### config.mk
export PLATFORM = ihp-sg13g2
export DESIGN_NAME = timing_sequencer
export DESIGN_NICKNAME = d
export VERILOG_FILES = /design/src/rtl/timing_sequencer.sv
export SDC_FILE = /design/constraint.sdc
export NUM_CORES = 1
export LEC_CHECK = 0
export BUFFER_PORTS_ARGS = -buffer_cell sg13g2_buf_2
export CAP_MARGIN = 20
export CORE_AREA = 18 18 81 84
export DETAILED_ROUTE_END_ITERATION = 8
export DIE_AREA = 0 0 99 102
export GPL_TIMING_DRIVEN = 1
export PLACE_DENSITY_LB_ADDON = 0.12
export SLEW_MARGIN = 30
export SYNTH_ARGS = -nofsm -noshare
export SYNTH_HDL_FRONTEND = slang
export SYNTH_SLANG_ARGS = --single-unit
### constraint.sdc
create_clock -name clk -period 1.3 [get_ports clk]
set_input_delay 0.39 -clock clk [delete_from_list [all_inputs] [get_ports clk]]
set_output_delay 0.39 -clock clk [all_outputs]
set_load 0.1 [all_outputs]
### src/rtl/timing_sequencer.sv
// Phase / bit-time / syllable sequencer with free-run, drain-to-boundary and single-step control.
// Defining TIMING_TMR_EN triplicates the state store with 2-of-3 voting and a sticky tmr_err flag.
module timing_sequencer #(
    parameter int PHASES    = 3,
    parameter int BIT_TIMES = 14,
    parameter int SYLLABLES = 2,
    parameter int BW        = $clog2(BIT_TIMES),
    parameter int SW        = (SYLLABLES > 1) ? $clog2(SYLLABLES) : 1
) (
    input  logic                 clk,
    input  logic                 reset,
    input  logic                 run,
    input  logic                 step_req,
    input  logic                 resync,
    output logic [PHASES-1:0]    phase,
    output logic [PHASES-1:0]    phase_n,
    output logic [BW-1:0]        bit_num,
    output logic [BIT_TIMES-1:0] bit_onehot,
    output logic [SW-1:0]        syl,
    output logic [SW-1:0]        syl_n,
    output logic                 tbc,
    output logic                 word_end,
    output logic                 running,
    output logic                 tmr_err
);

    localparam int PW = $clog2(PHASES);

    localparam logic [PW-1:0] PH_LAST  = PW'(PHASES - 1);
    localparam logic [BW-1:0] BIT_LAST = BW'(BIT_TIMES - 1);
    localparam logic [SW-1:0] SYL_LAST = SW'(SYLLABLES - 1);

    typedef enum logic [1:0] {
        IDLE  = 2'd0,
        RUN   = 2'd1,
        DRAIN = 2'd2,
        STEP  = 2'd3
    } fsm_e;

    typedef struct packed {
        fsm_e            fsm;
        logic [PW-1:0]   phase;
        logic [BW-1:0]   bit_n;
        logic [SW-1:0]   syl;
        logic            resync_pend;
    } state_t;

    localparam state_t ST_RESET = '{fsm: IDLE, phase: '0, bit_n: '0, syl: '0, resync_pend: 1'b0};

    state_t cur;
    state_t st_d;
    logic   advance;
    logic   pend_eff;

    // NOTE: every signal assigned here gets a default first, so no path can infer a latch.
    always_comb begin
        st_d     = cur;
        advance  = 1'b0;
        pend_eff = cur.resync_pend | resync;

        case (cur.fsm)
            IDLE: begin
                if (run) begin
                    st_d.fsm = RUN;
                end else if (step_req) begin
                    st_d.fsm = STEP;
                end
            end
            RUN: begin
                advance = 1'b1;
                if (!run) begin
                    st_d.fsm = (cur.phase == PH_LAST) ? IDLE : DRAIN;
                end
            end
            DRAIN, STEP: begin
                advance = 1'b1;
                if (run) begin
                    st_d.fsm = RUN;
                end else if (cur.phase == PH_LAST) begin
                    st_d.fsm = IDLE;
                end
            end
            default: st_d.fsm = IDLE;
        endcase

        st_d.resync_pend = pend_eff;

        // A pending resync replaces the normal carry at the bit-time wrap.
        if (advance) begin
            if (cur.phase == PH_LAST) begin
                st_d.phase = '0;
                if (pend_eff) begin
                    st_d.bit_n       = '0;
                    st_d.syl         = '0;
                    st_d.resync_pend = 1'b0;
                end else if (cur.bit_n == BIT_LAST) begin
                    st_d.bit_n = '0;
                    st_d.syl   = (cur.syl == SYL_LAST) ? '0 : cur.syl + 1'b1;
                end else begin
                    st_d.bit_n = cur.bit_n + 1'b1;
                end
            end else begin
                st_d.phase = cur.phase + 1'b1;
            end
        end
    end

`ifdef TIMING_TMR_EN
    localparam int ST_W = $bits(state_t);

    state_t          st_a_q;
    state_t          st_b_q;
    state_t          st_c_q;
    logic [ST_W-1:0] va;
    logic [ST_W-1:0] vb;
    logic [ST_W-1:0] vc;
    logic            disagree;
    logic            tmr_err_d;
    logic            tmr_err_q;

    always_comb begin
        va        = st_a_q;
        vb        = st_b_q;
        vc        = st_c_q;
        cur       = state_t'((va & vb) | (va & vc) | (vb & vc));
        disagree  = (va != vb) || (va != vc);
        tmr_err_d = tmr_err_q | disagree;
    end

    // Each copy is rewritten from the voted next state, so a single upset scrubs itself.
    always_ff @(posedge clk) begin
        if (reset) begin
            st_a_q    <= ST_RESET;
            st_b_q    <= ST_RESET;
            st_c_q    <= ST_RESET;
            tmr_err_q <= 1'b0;
        end else begin
            st_a_q    <= st_d;
            st_b_q    <= st_d;
            st_c_q    <= st_d;
            tmr_err_q <= tmr_err_d;
        end
    end

    assign tmr_err = tmr_err_q;
`else
    state_t st_q;

    assign cur = st_q;

    // NOTE: sequential state uses non-blocking assignments only, so every flop samples pre-edge values.
    always_ff @(posedge clk) begin
        if (reset) begin
            st_q <= ST_RESET;
        end else begin
            st_q <= st_d;
        end
    end

    assign tmr_err = 1'b0;
`endif

    assign running    = (cur.fsm != IDLE);
    assign phase      = running ? (PHASES'(1) << cur.phase) : '0;
    assign phase_n    = ~phase;
    assign bit_num    = cur.bit_n;
    assign bit_onehot = running ? (BIT_TIMES'(1) << cur.bit_n) : '0;
    assign syl        = cur.syl;
    assign syl_n      = ~cur.syl;
    assign tbc        = running && (cur.phase == PH_LAST) && (cur.bit_n == BIT_LAST);
    assign word_end   = tbc && (cur.syl == SYL_LAST);

endmodule

==> flow_summary_export.csv, run 1 <==
group,metric,value,unit
cells_and_area,area_delta_synth_final,110,%
worst_setup_path,start_kind,"flop",
clock_tree,cts.clk_slew.worst_paths,0.06,ns
clock_tree,clock_latency,0.16,ns
grt,antenna_found_initial,0,
cells_and_area,num_antenna_cells,0,
grt,grt_pass1_wl,5760,µm
placed_design,io_buffers,33,
floorplan,die_w,99,µm
floorplan,die_h,102,µm
placed_design,place_congestion,0.511,
clock_tree,cts_tree,"built",
clock_tree,cts_root_buffer,"buf_2",
grt,track_usage,5.23,%
power_and_ir_drop,pwr-share-clk,15.6,%
route,wl_metal3,1590,µm
worst_setup_path,cp.required,0.91,ns
cells_and_area,fin_area,2630,µm²
timing,max_freq,772,MHz
power_and_ir_drop,p_leak,122,nW
worst_setup_path,crit_type,"flop to primary output",
worst_setup_path,endpoint_kind,"primary output",
floorplan,tapCellCount,0,
worst_setup_path,cp_max_fo,4,
cells_and_area,instances_no_fill,160,
timing,worstMarginPinSlew,0.220,ns
route,routed-wl-metal4,10,µm
floorplan,io_pins,35,
yosys,yosysSeqAreaShare,39.1,%
timing,final.period_utilization,99.6,%
power_and_ir_drop,seqPwrFrac,56.0,%
grt,grt_max_degree,9,
run,max_cap_viol_count,0,
route,first_pass_iters,3,
cells_and_area,post-route-util,65.6,%
route,vias,820,
clock_tree,numCtsBuffers,3,
timing,slew_headroom,91.2,%
yosys,ys.flop_type,"dfrbpq_1",
timing,worst_slack,0.00535,ns
worst_setup_path,crit_arrival,0.90,ns
clock_tree,cts_max_path_buffers,2,
placed_design,dp_cells,137,
yosys,synth_top_cell_by_area,"dfrbpq_1",
placed_design,dp_hpwl,2920,µm
timing,drv_slew,0,
grt,grt_pass1_vias,833,
route,route.antenna.remaining_nets,0,
route,viasPerCell,5.13,
cells_and_area,fillerInstances,193,
timing,period_needed,1.29,ns
yosys,synth.avg_cell_area,13.5,µm²
route,drtIter0Drc,45,
route,drt-metal2-wl,2100,µm
floorplan,die_area,10100,µm²
power_and_ir_drop,combPwrFrac,28.3,%
placed_design,post-place-ws,0.0537,ns
clock_tree,cts.sinks,10,
placed_design,dpl-instance-area,2330,µm²
outcome,status,"completed",
timing,drv_fanout,0,
grt,grt-ovfl-total,0,
timing,finalSetupViolations,0,
clock_tree,cts.htree.levels,1,
route,wl_per_cell,23.1,µm
timing,rsz0062_at_grt,"yes",
yosys,yosysMostFrequentCell,"nor2_1",
power_and_ir_drop,switching_power,0.000212,W
yosys,ys_ff_latch,10,
floorplan,core_area,4010,µm²
cells_and_area,final_layout_size_suffix_gt1_share,53.1,%
power_and_ir_drop,power.density,296,nW/µm²
route,drc,0,
yosys,netlist_area,1250,µm²
yosys,synth_area_leaders,"dfrbpq_1, nor2_1, nor4_1",
timing,clock_skew,0.00591,ns
power_and_ir_drop,p_int,0.000565,W
power_and_ir_drop,swShare,27.3,%
yosys,synth_top_area_share,39.1,%
yosys,ys_types,24,
floorplan,start_util,31.3,%
cells_and_area,nets,166,
timing,hold_viol,0,
min_path,hp-class,"flop to flop",
yosys,syn_inst,93,
yosys,synth_warnings,1,
clock_tree,ctsHoldBuffers,0,
route,drt_wl_total,3700,µm
floorplan,std_cell_rows,17,
power_and_ir_drop,vdd_drop_max,3.76,mV
yosys,synthTopCellsByCount,"nor2_1, dfrbpq_1, nor4_1",
logic make-up after synthesis:
family,share of synthesized area (%)
simple gates,37.8
flops,39.1
other cells,1.16
compound gates,9.12
buf+inv,12.9
worst paths after layout:
check | from | cells past startpoint | endpoint | slack, ns
setup / recovery | cur[6] | 4 | word_end | 0.005
hold / removal | cur[7] | 2 | cur[7] | 0.33
setup reg to reg | cur[6] | 7 | bit_num[2] | 0.21
hold reg to reg | cur[7] | 2 | cur[7] | 0.33
area by class of cell:
cell class,count,area [µm²],share of cell area [%]
Multi-Input combinational cell,64,711,27.1
Timing Repair Buffer,64,1220,46.3
Clock buffer,4,34.5,1.31
Sequential cell,10,506,19.3
Tie cell,11,79.8,3.04
Inverter,7,79.8,3.04
registers in the layout (all words and copies together) (netlist names):
signal	cells
bit_num	4
cur	5
syl	1
worst max-delay path, cell delays in order, from the launching register on:
cell	delay, ns
dfrbpq_2	0.20
nand2b_2	0.10
nand2b_2	0.14
nor3_2	0.17
buf_16	0.13
cell usage in the layout (no fill, tap or decap), drive strengths merged:
| cell | netlist | layout |
|---|---|---|
| nor2 | 19 | 19 |
| nand2b | 5 | 5 |
| and2 | 2 | 2 |
| or2 | 3 | 3 |
| nor2b | 1 | 1 |
| a221oi | 2 | 2 |
| nor4 | 9 | 9 |
| a21o | 1 | 1 |
| buf | 10 | 68 |
| inv | 7 | 7 |
| nand4 | 2 | 2 |
| tiehi | 1 | 10 |
| nand3 | 2 | 2 |
| nand2 | 4 | 4 |
| nand3b | 1 | 1 |
| tielo | 1 | 1 |
| dfrbpq | 10 | 10 |
| nor3 | 5 | 5 |
| o21ai | 1 | 1 |
| a21oi | 7 | 7 |
per-stage QoR:
| step | setup TNS, ns | total power (W) | hold slack (ns) |
|---|---|---|---|
| 2_1_floorplan | -2.62 | 0.000577 | 0.308 |
| 3_3_place_gp | 0 | 0.000625 | 0.319 |
| 3_5_place_dp | 0 | 0.000628 | 0.319 |
| 4_1_cts | -0.0165 | 0.000763 | 0.336 |
| 5_1_grt | -0.727 | 0.000805 | 0.336 |
| 6_report | 0 | 0.000777 | 0.329 |
per-layer routing:
metal | global-route usage (%) | vias to the layer above | share of wire (%)
Metal1 | - | 438 | -
Metal4 | 0 | 0 | 0.27
Metal2 | 14.1 | 376 | 57
Metal5 | 0 | - | 0
Metal3 | 7.51 | 6 | 43
power by group through the flow:
stage	sequential (W)	combinational (W)	clock (W)
6_report	0.000435	0.000220	0.000122
5_1_grt	0.000435	0.000231	0.000139
2_1_floorplan	0.000440	0.000137	0
3_5_place_dp	0.000441	0.000186	0
4_1_cts	0.000435	0.000202	0.000126
3_3_place_gp	0.000441	0.000184	0
what timing repair did:
item / CTS / global route
gates resized for setup: 15 / 12
setup endpoints to repair: 20 / 21
setup buffers: 10 / 10
pin swaps: 10 / 9
Power figures use the tool's default switching activity.
==> run 2, diff against run 1 <==
==> constraint.sdc (replaced) <==
create_clock -name clk -period 1.5 [get_ports clk]
set_input_delay 0.45 -clock clk [delete_from_list [all_inputs] [get_ports clk]]
set_output_delay 0.45 -clock clk [all_outputs]
set_load 0.1 [all_outputs]
==> flow_summary_export.csv, run 2 (synthesis gave the netlist of run 1 again) <==
group,metric,value,unit
power_and_ir_drop,vdd_drop_max,2.41,mV
timing,period_needed,1.45,ns
worst_setup_path,endpoint_kind,"primary output",
floorplan,io_pins,35,
cells_and_area,final_cell_mix,"buf_2, buf_1, nor2_2",
clock_tree,numCtsBuffers,3,
worst_setup_path,path_cells,"nand2_1 > nor4_2 > buf_8",
timing,hold_viol,0,
grt,grt_pass1_vias,794,
worst_setup_path,crit_type,"flop to primary output",
route,wl_metal3,1450,µm
timing,final.period_utilization,96.6,%
outcome,status,"completed",
power_and_ir_drop,total_power,0.000621,W
timing,max_freq,690,MHz
route,drt_wl_total,3230,µm
worst_setup_path,crit_arrival,1.00,ns
placed_design,dpl-instance-area,1860,µm²
placed_design,place_congestion,0.526,
timing,drv_slew,0,
worst_setup_path,critical_path.top_delay_family,"simple AND/OR/NAND/NOR gates",
worst_setup_path,start_kind,"flop",
timing,drv_fanout,0,
worst_setup_path,path_buf_inv,1,
worst_setup_path,rrSetupSlack,0.45,ns
timing,clock_skew,0.00125,ns
clock_tree,cts_root_buffer,"buf_2",
clock_tree,cts_max_path_buffers,2,
placed_design,dp_hpwl,2640,µm
floorplan,std_cell_rows,17,
power_and_ir_drop,power.density,307,nW/µm²
worst_setup_path,cp-startpoint,"bit_num[1]",
route,drt-metal2-wl,1740,µm
min_path,hp-start,"bit_num[3]",
grt,track_usage,4.61,%
worst_setup_path,cp_max_fo,8,
grt,antenna_found_initial,0,
timing,rsz0062_at_grt,"yes",
grt,grt-ovfl-total,0,
route,route.antenna.remaining_nets,0,
grt,grt_max_degree,9,
cells_and_area,final_common_cell,"buf_2",
route,first_pass_iters,4,
route,wl_per_cell,22.4,µm
cells_and_area,final_layout_size_suffix_gt1_share,48.6,%
floorplan,die_area,10100,µm²
worst_setup_path,crit_end,"bit_onehot[3]",
worst_setup_path,crit_path_top_delay_cell,"dfrbpq_1",
timing,finalSetupViolations,0,
floorplan,die_h,102,µm
cells_and_area,nets,151,
worst_setup_path,slowest_delay,0.27,ns
cells_and_area,num_antenna_cells,0,
grt,use_metal3,6.99,%
grt,grt.metal4_usage,0,%
clock_tree,cts.htree.levels,1,
floorplan,tapCellCount,0,
grt,grt_pass1_wl,5110,µm
run,max_cap_viol_count,0,
route,drc,0,
clock_tree,clock_latency,0.16,ns
floorplan,start_util,31.3,%
route,drtIter0Drc,67,
timing,worst_slack,0.0514,ns
floorplan,core_area,4010,µm²
clock_tree,cts_tree,"built",
route,vias,754,
timing,slew_headroom,91.1,%
timing,worstMarginPinSlew,0.222,ns
cells_and_area,fin_area,2020,µm²
route,routed-wl-metal4,40,µm
cells_and_area,fillerInstances,254,
grt,use_metal2,11.9,%
clock_tree,ctsHoldBuffers,0,
clock_tree,cts.sinks,10,
worst_setup_path,r2r_cells,7,
worst_setup_path,reg2reg_to,"bit_num[1]",
cells_and_area,largest_reg_flops,5,
route,viasPerCell,5.24,
worst_setup_path,worstSetupPathDepth,3,
floorplan,die_w,99,µm
worst_setup_path,r2r_start,"cur[6]",
timing,fin_hold_ws,0.344,ns
min_path,hp-class,"flop to flop",
power_and_ir_drop,p_leak,137,nW
cells_and_area,area_delta_synth_final,61.4,%
placed_design,io_buffers,33,
worst_setup_path,cp.required,1.05,ns
clock_tree,cts.clk_slew.worst_paths,0.06,ns
grt,grt_most_used_layer,"Metal2",
placed_design,post-place-ws,0.154,ns
run 2: cell type report:
type	count	area (µm²)	share of cell area (%)
tie cells	11	79.8	3.95
repair buffers	49	640	31.7
clock buffers	3	27.2	1.35
inverters	7	76.2	3.77
flip-flops and latches	10	495	24.5
multi-input cells	64	704	34.8
run 2: where the power goes:
part           switching, W   total, W  internal, W
registers        0.00000499   0.000376     0.000371
clock network     0.0000574  0.0000974    0.0000399
logic              0.000112   0.000148    0.0000364
total              0.000174   0.000621     0.000447
run 2: stage by stage:
stage / std cells / setup TNS [ns] / utilization, %
6_report: 144 / 0 / 50.5
5_1_grt: 144 / -0.0492 / 50.5
4_1_cts: 141 / 0 / 48.4
3_5_place_dp: 132 / 0 / 46.3
3_3_place_gp: 132 / 0 / 46.3
2_1_floorplan: 102 / -1.06 / -
run 2: worst min-delay path by stage:
stage | to | depth (start not counted)
after floorplan | cur[6] | 2
after global placement | cur[6] | 2
after detailed placement | bit_num[3] | 2
after CTS | bit_num[3] | 2
after global routing | cur[7] | 2
final | bit_num[3] | 2
run 2: what timing repair did:
action,4_1_cts,5_1_grt
pin swaps,2,2
gates resized for setup,2,9
setup endpoints to repair,6,15
setup buffers,6,3
run 2: worst register-to-register path: cells and delay by family (launching register included):
| kind | cells | stage delay [ns] |
|---|---|---|
| compound gates | 2 | 0.18 |
| buf+inv | 3 | 0.29 |
| flops | 1 | 0.21 |
| simple gates | 2 | 0.27 |
run 2: layer usage:
layer	share of wire, %	vias to the layer above
Metal1	-	411
Metal2	54	335
Metal3	45	8
Metal4	1.2	0
Metal5	0	-
==> run 3, diff against run 2 <==
--- a/config.mk
+++ b/config.mk
@@ -5,7 +5,8 @@
 export SDC_FILE = /design/constraint.sdc
 export NUM_CORES = 1
 export LEC_CHECK = 0
-export BUFFER_PORTS_ARGS = -buffer_cell sg13g2_buf_2
+export ABC_AREA = 0
+export BUFFER_PORTS_ARGS = -buffer_cell sg13g2_buf_1
 export CAP_MARGIN = 20
 export CORE_AREA = 18 18 81 84
 export DETAILED_ROUTE_END_ITERATION = 8
==> flow_summary_export.csv, run 3 (synthesis gave the netlist of run 1 again) <==
group,metric,value,unit
outcome,status,"completed",
worst_setup_path,rrSetupSlack,0.40,ns
clock_tree,cts.htree.levels,1,
timing,drv_slew,0,
grt,grt-ovfl-total,0,
worst_setup_path,crit_type,"flop to primary output",
grt,grt_pass1_vias,794,
cells_and_area,nets,147,
power_and_ir_drop,power.density,306,nW/µm²
placed_design,io_buffers,33,
clock_tree,cts_root_buffer,"buf_2",
worst_setup_path,crit_path_top_delay_cell,"dfrbpq_1",
clock_tree,cts_tree,"built",
floorplan,start_util,31.3,%
floorplan,core_area,4010,µm²
worst_setup_path,path_buf_inv,1,
clock_tree,clock_latency,0.16,ns
worst_setup_path,path_cells,"nand2_1 > nor4_2 > buf_8",
cells_and_area,final_cell_mix,"buf_8, buf_1, nor2_2",
floorplan,io_pins,35,
grt,grt_pass1_wl,5070,µm
worst_setup_path,crit_arrival,0.97,ns
power_and_ir_drop,seqPwrFrac,59.8,%
grt,track_usage,4.53,%
route,route.antenna.remaining_nets,0,
cells_and_area,largest_reg_flops,5,
route,wl_per_cell,21.9,µm
route,drc,0,
min_path,worst_hold_path.endpoint,"bit_num[3]",
power_and_ir_drop,switching_power,0.000175,W
min_path,min_path_cells,2,
power_and_ir_drop,swShare,27.8,%
route,drt_wl_total,3060,µm
worst_setup_path,critical_path.top_delay_family,"simple AND/OR/NAND/NOR gates",
worst_setup_path,cp_max_fo,8,
cells_and_area,final_common_cell,"buf_8",
worst_setup_path,endpoint_kind,"primary output",
cells_and_area,fillerInstances,249,
timing,drv_fanout,0,
clock_tree,cts_max_path_buffers,2,
min_path,hp-start,"bit_num[3]",
placed_design,place_congestion,0.540,
min_path,hp-class,"flop to flop",
worst_setup_path,r2r_start,"cur[6]",
cells_and_area,area_delta_synth_final,63.8,%
power_and_ir_drop,combPwrFrac,24.6,%
timing,hold_viol,0,
power_and_ir_drop,total_power,0.000629,W
floorplan,die_area,10100,µm²
timing,final.period_utilization,94.8,%
floorplan,die_h,102,µm
worst_setup_path,slowest_delay,0.28,ns
clock_tree,cts.sinks,10,
worst_setup_path,reg2reg_to,"bit_num[2]",
run,max_cap_viol_count,0,
grt,grt_max_degree,9,
worst_setup_path,start_kind,"flop",
timing,clock_skew,0.00201,ns
power_and_ir_drop,pwr-share-clk,15.5,%
route,drtIter0Drc,67,
floorplan,tapCellCount,0,
cells_and_area,num_antenna_cells,0,
floorplan,die_w,99,µm
timing,slew_headroom,82.9,%
cells_and_area,final_layout_size_suffix_gt1_share,44.3,%
clock_tree,cts.clk_slew.worst_paths,0.06,ns
cells_and_area,post-route-util,51.2,%
route,viasPerCell,5.30,
grt,antenna_found_initial,0,
worst_setup_path,cp.required,1.05,ns
clock_tree,numCtsBuffers,3,
timing,fin_hold_ws,0.341,ns
clock_tree,ctsHoldBuffers,0,
route,vias,742,
route,first_pass_iters,4,
timing,max_freq,703,MHz
timing,rsz0062_at_grt,"yes",
timing,period_needed,1.42,ns
worst_setup_path,r2r_cells,6,
power_and_ir_drop,p_int,0.000454,W
power_and_ir_drop,p_leak,137,nW
placed_design,dp_hpwl,2520,µm
power_and_ir_drop,vdd_drop_max,1.63,mV
timing,worstMarginPinSlew,0.430,ns
floorplan,std_cell_rows,17,
timing,finalSetupViolations,0,
run 3: cell count changes in the layout (fill, tap and decap cells not counted), sizes merged:
| cell | before | now |
|---|---|---|
| buf | 52 | 48 |
run 3: worst register-to-register path: stages, from the launching register on:
cell,delay (ns)
dfrbpq_2,0.21
nand2b_2,0.13
nand2b_2,0.16
buf_1,0.13
inv_8,0.04
nand4_1,0.12
a221oi_1,0.16
run 3: how the worst max path moves through the flow:
| stage | startpoint | to | slack, ns | cells after the start |
|---|---|---|---|---|
| 6_report | bit_num[1] | bit_onehot[3] | 0.08 | 3 |
| 5_1_grt | bit_num[1] | bit_onehot[3] | -0.02 | 3 |
| 4_1_cts | bit_num[0] | word_end | 0.01 | 4 |
| 3_5_place_dp | bit_num[2] | bit_onehot[9] | 0.19 | 4 |
| 3_3_place_gp | bit_num[2] | bit_onehot[11] | 0.19 | 4 |
| 2_1_floorplan | cur[9] | phase[1] | -0.38 | 4 |
run 3: per-layer routing:
metal | vias up | routed length, µm | track usage (%)
Metal1 | 405 | - | -
Metal2 | 327 | 1660 | 11.4
Metal3 | 10 | 1380 | 7.13
Metal4 | 0 | 28 | 0
Metal5 | - | 0 | 0
run 3: what timing repair did:
item | in CTS | in global routing
gates resized for setup | 0 | 4
setup buffers | 1 | 3
endpoints found under the setup margin | 3 | 5
pin swaps | 1 | 0
run 3: metrics by stage:
| step | cell area, µm² | worst slack [ns] | TNS [ns] | instances |
|---|---|---|---|---|
| final | 2050 | 0.0778 | 0 | 140 |
| after global routing | 2050 | -0.0154 | -0.0298 | 140 |
| after CTS | 2020 | 0.0103 | 0 | 137 |
| after detailed placement | 1980 | 0.190 | 0 | 133 |
| after global placement | 1980 | 0.193 | 0 | 133 |
| after floorplan | 1480 | -0.376 | -1.06 | 102 |
run 3: area by class of cell:
| cell class | instances | area [µm²] | area share (%) |
|---|---|---|---|
| Multi-Input combinational cell | 64 | 709 | 34.5 |
| Inverter | 7 | 74.4 | 3.62 |
| Sequential cell | 10 | 495 | 24.1 |
| Tie cell | 11 | 79.8 | 3.89 |
| Timing Repair Buffer | 45 | 668 | 32.5 |
| Clock buffer | 3 | 27.2 | 1.33 |
run 3: power groups by stage:
stage | combinational, W | sequential (W) | clock, W
after floorplan | 0.000119 | 0.000381 | 0
after global placement | 0.000153 | 0.000382 | 0
after detailed placement | 0.000154 | 0.000382 | 0
after CTS | 0.000154 | 0.000376 | 0.000100
after global routing | 0.000165 | 0.000376 | 0.000113
final | 0.000155 | 0.000376 | 0.0000976
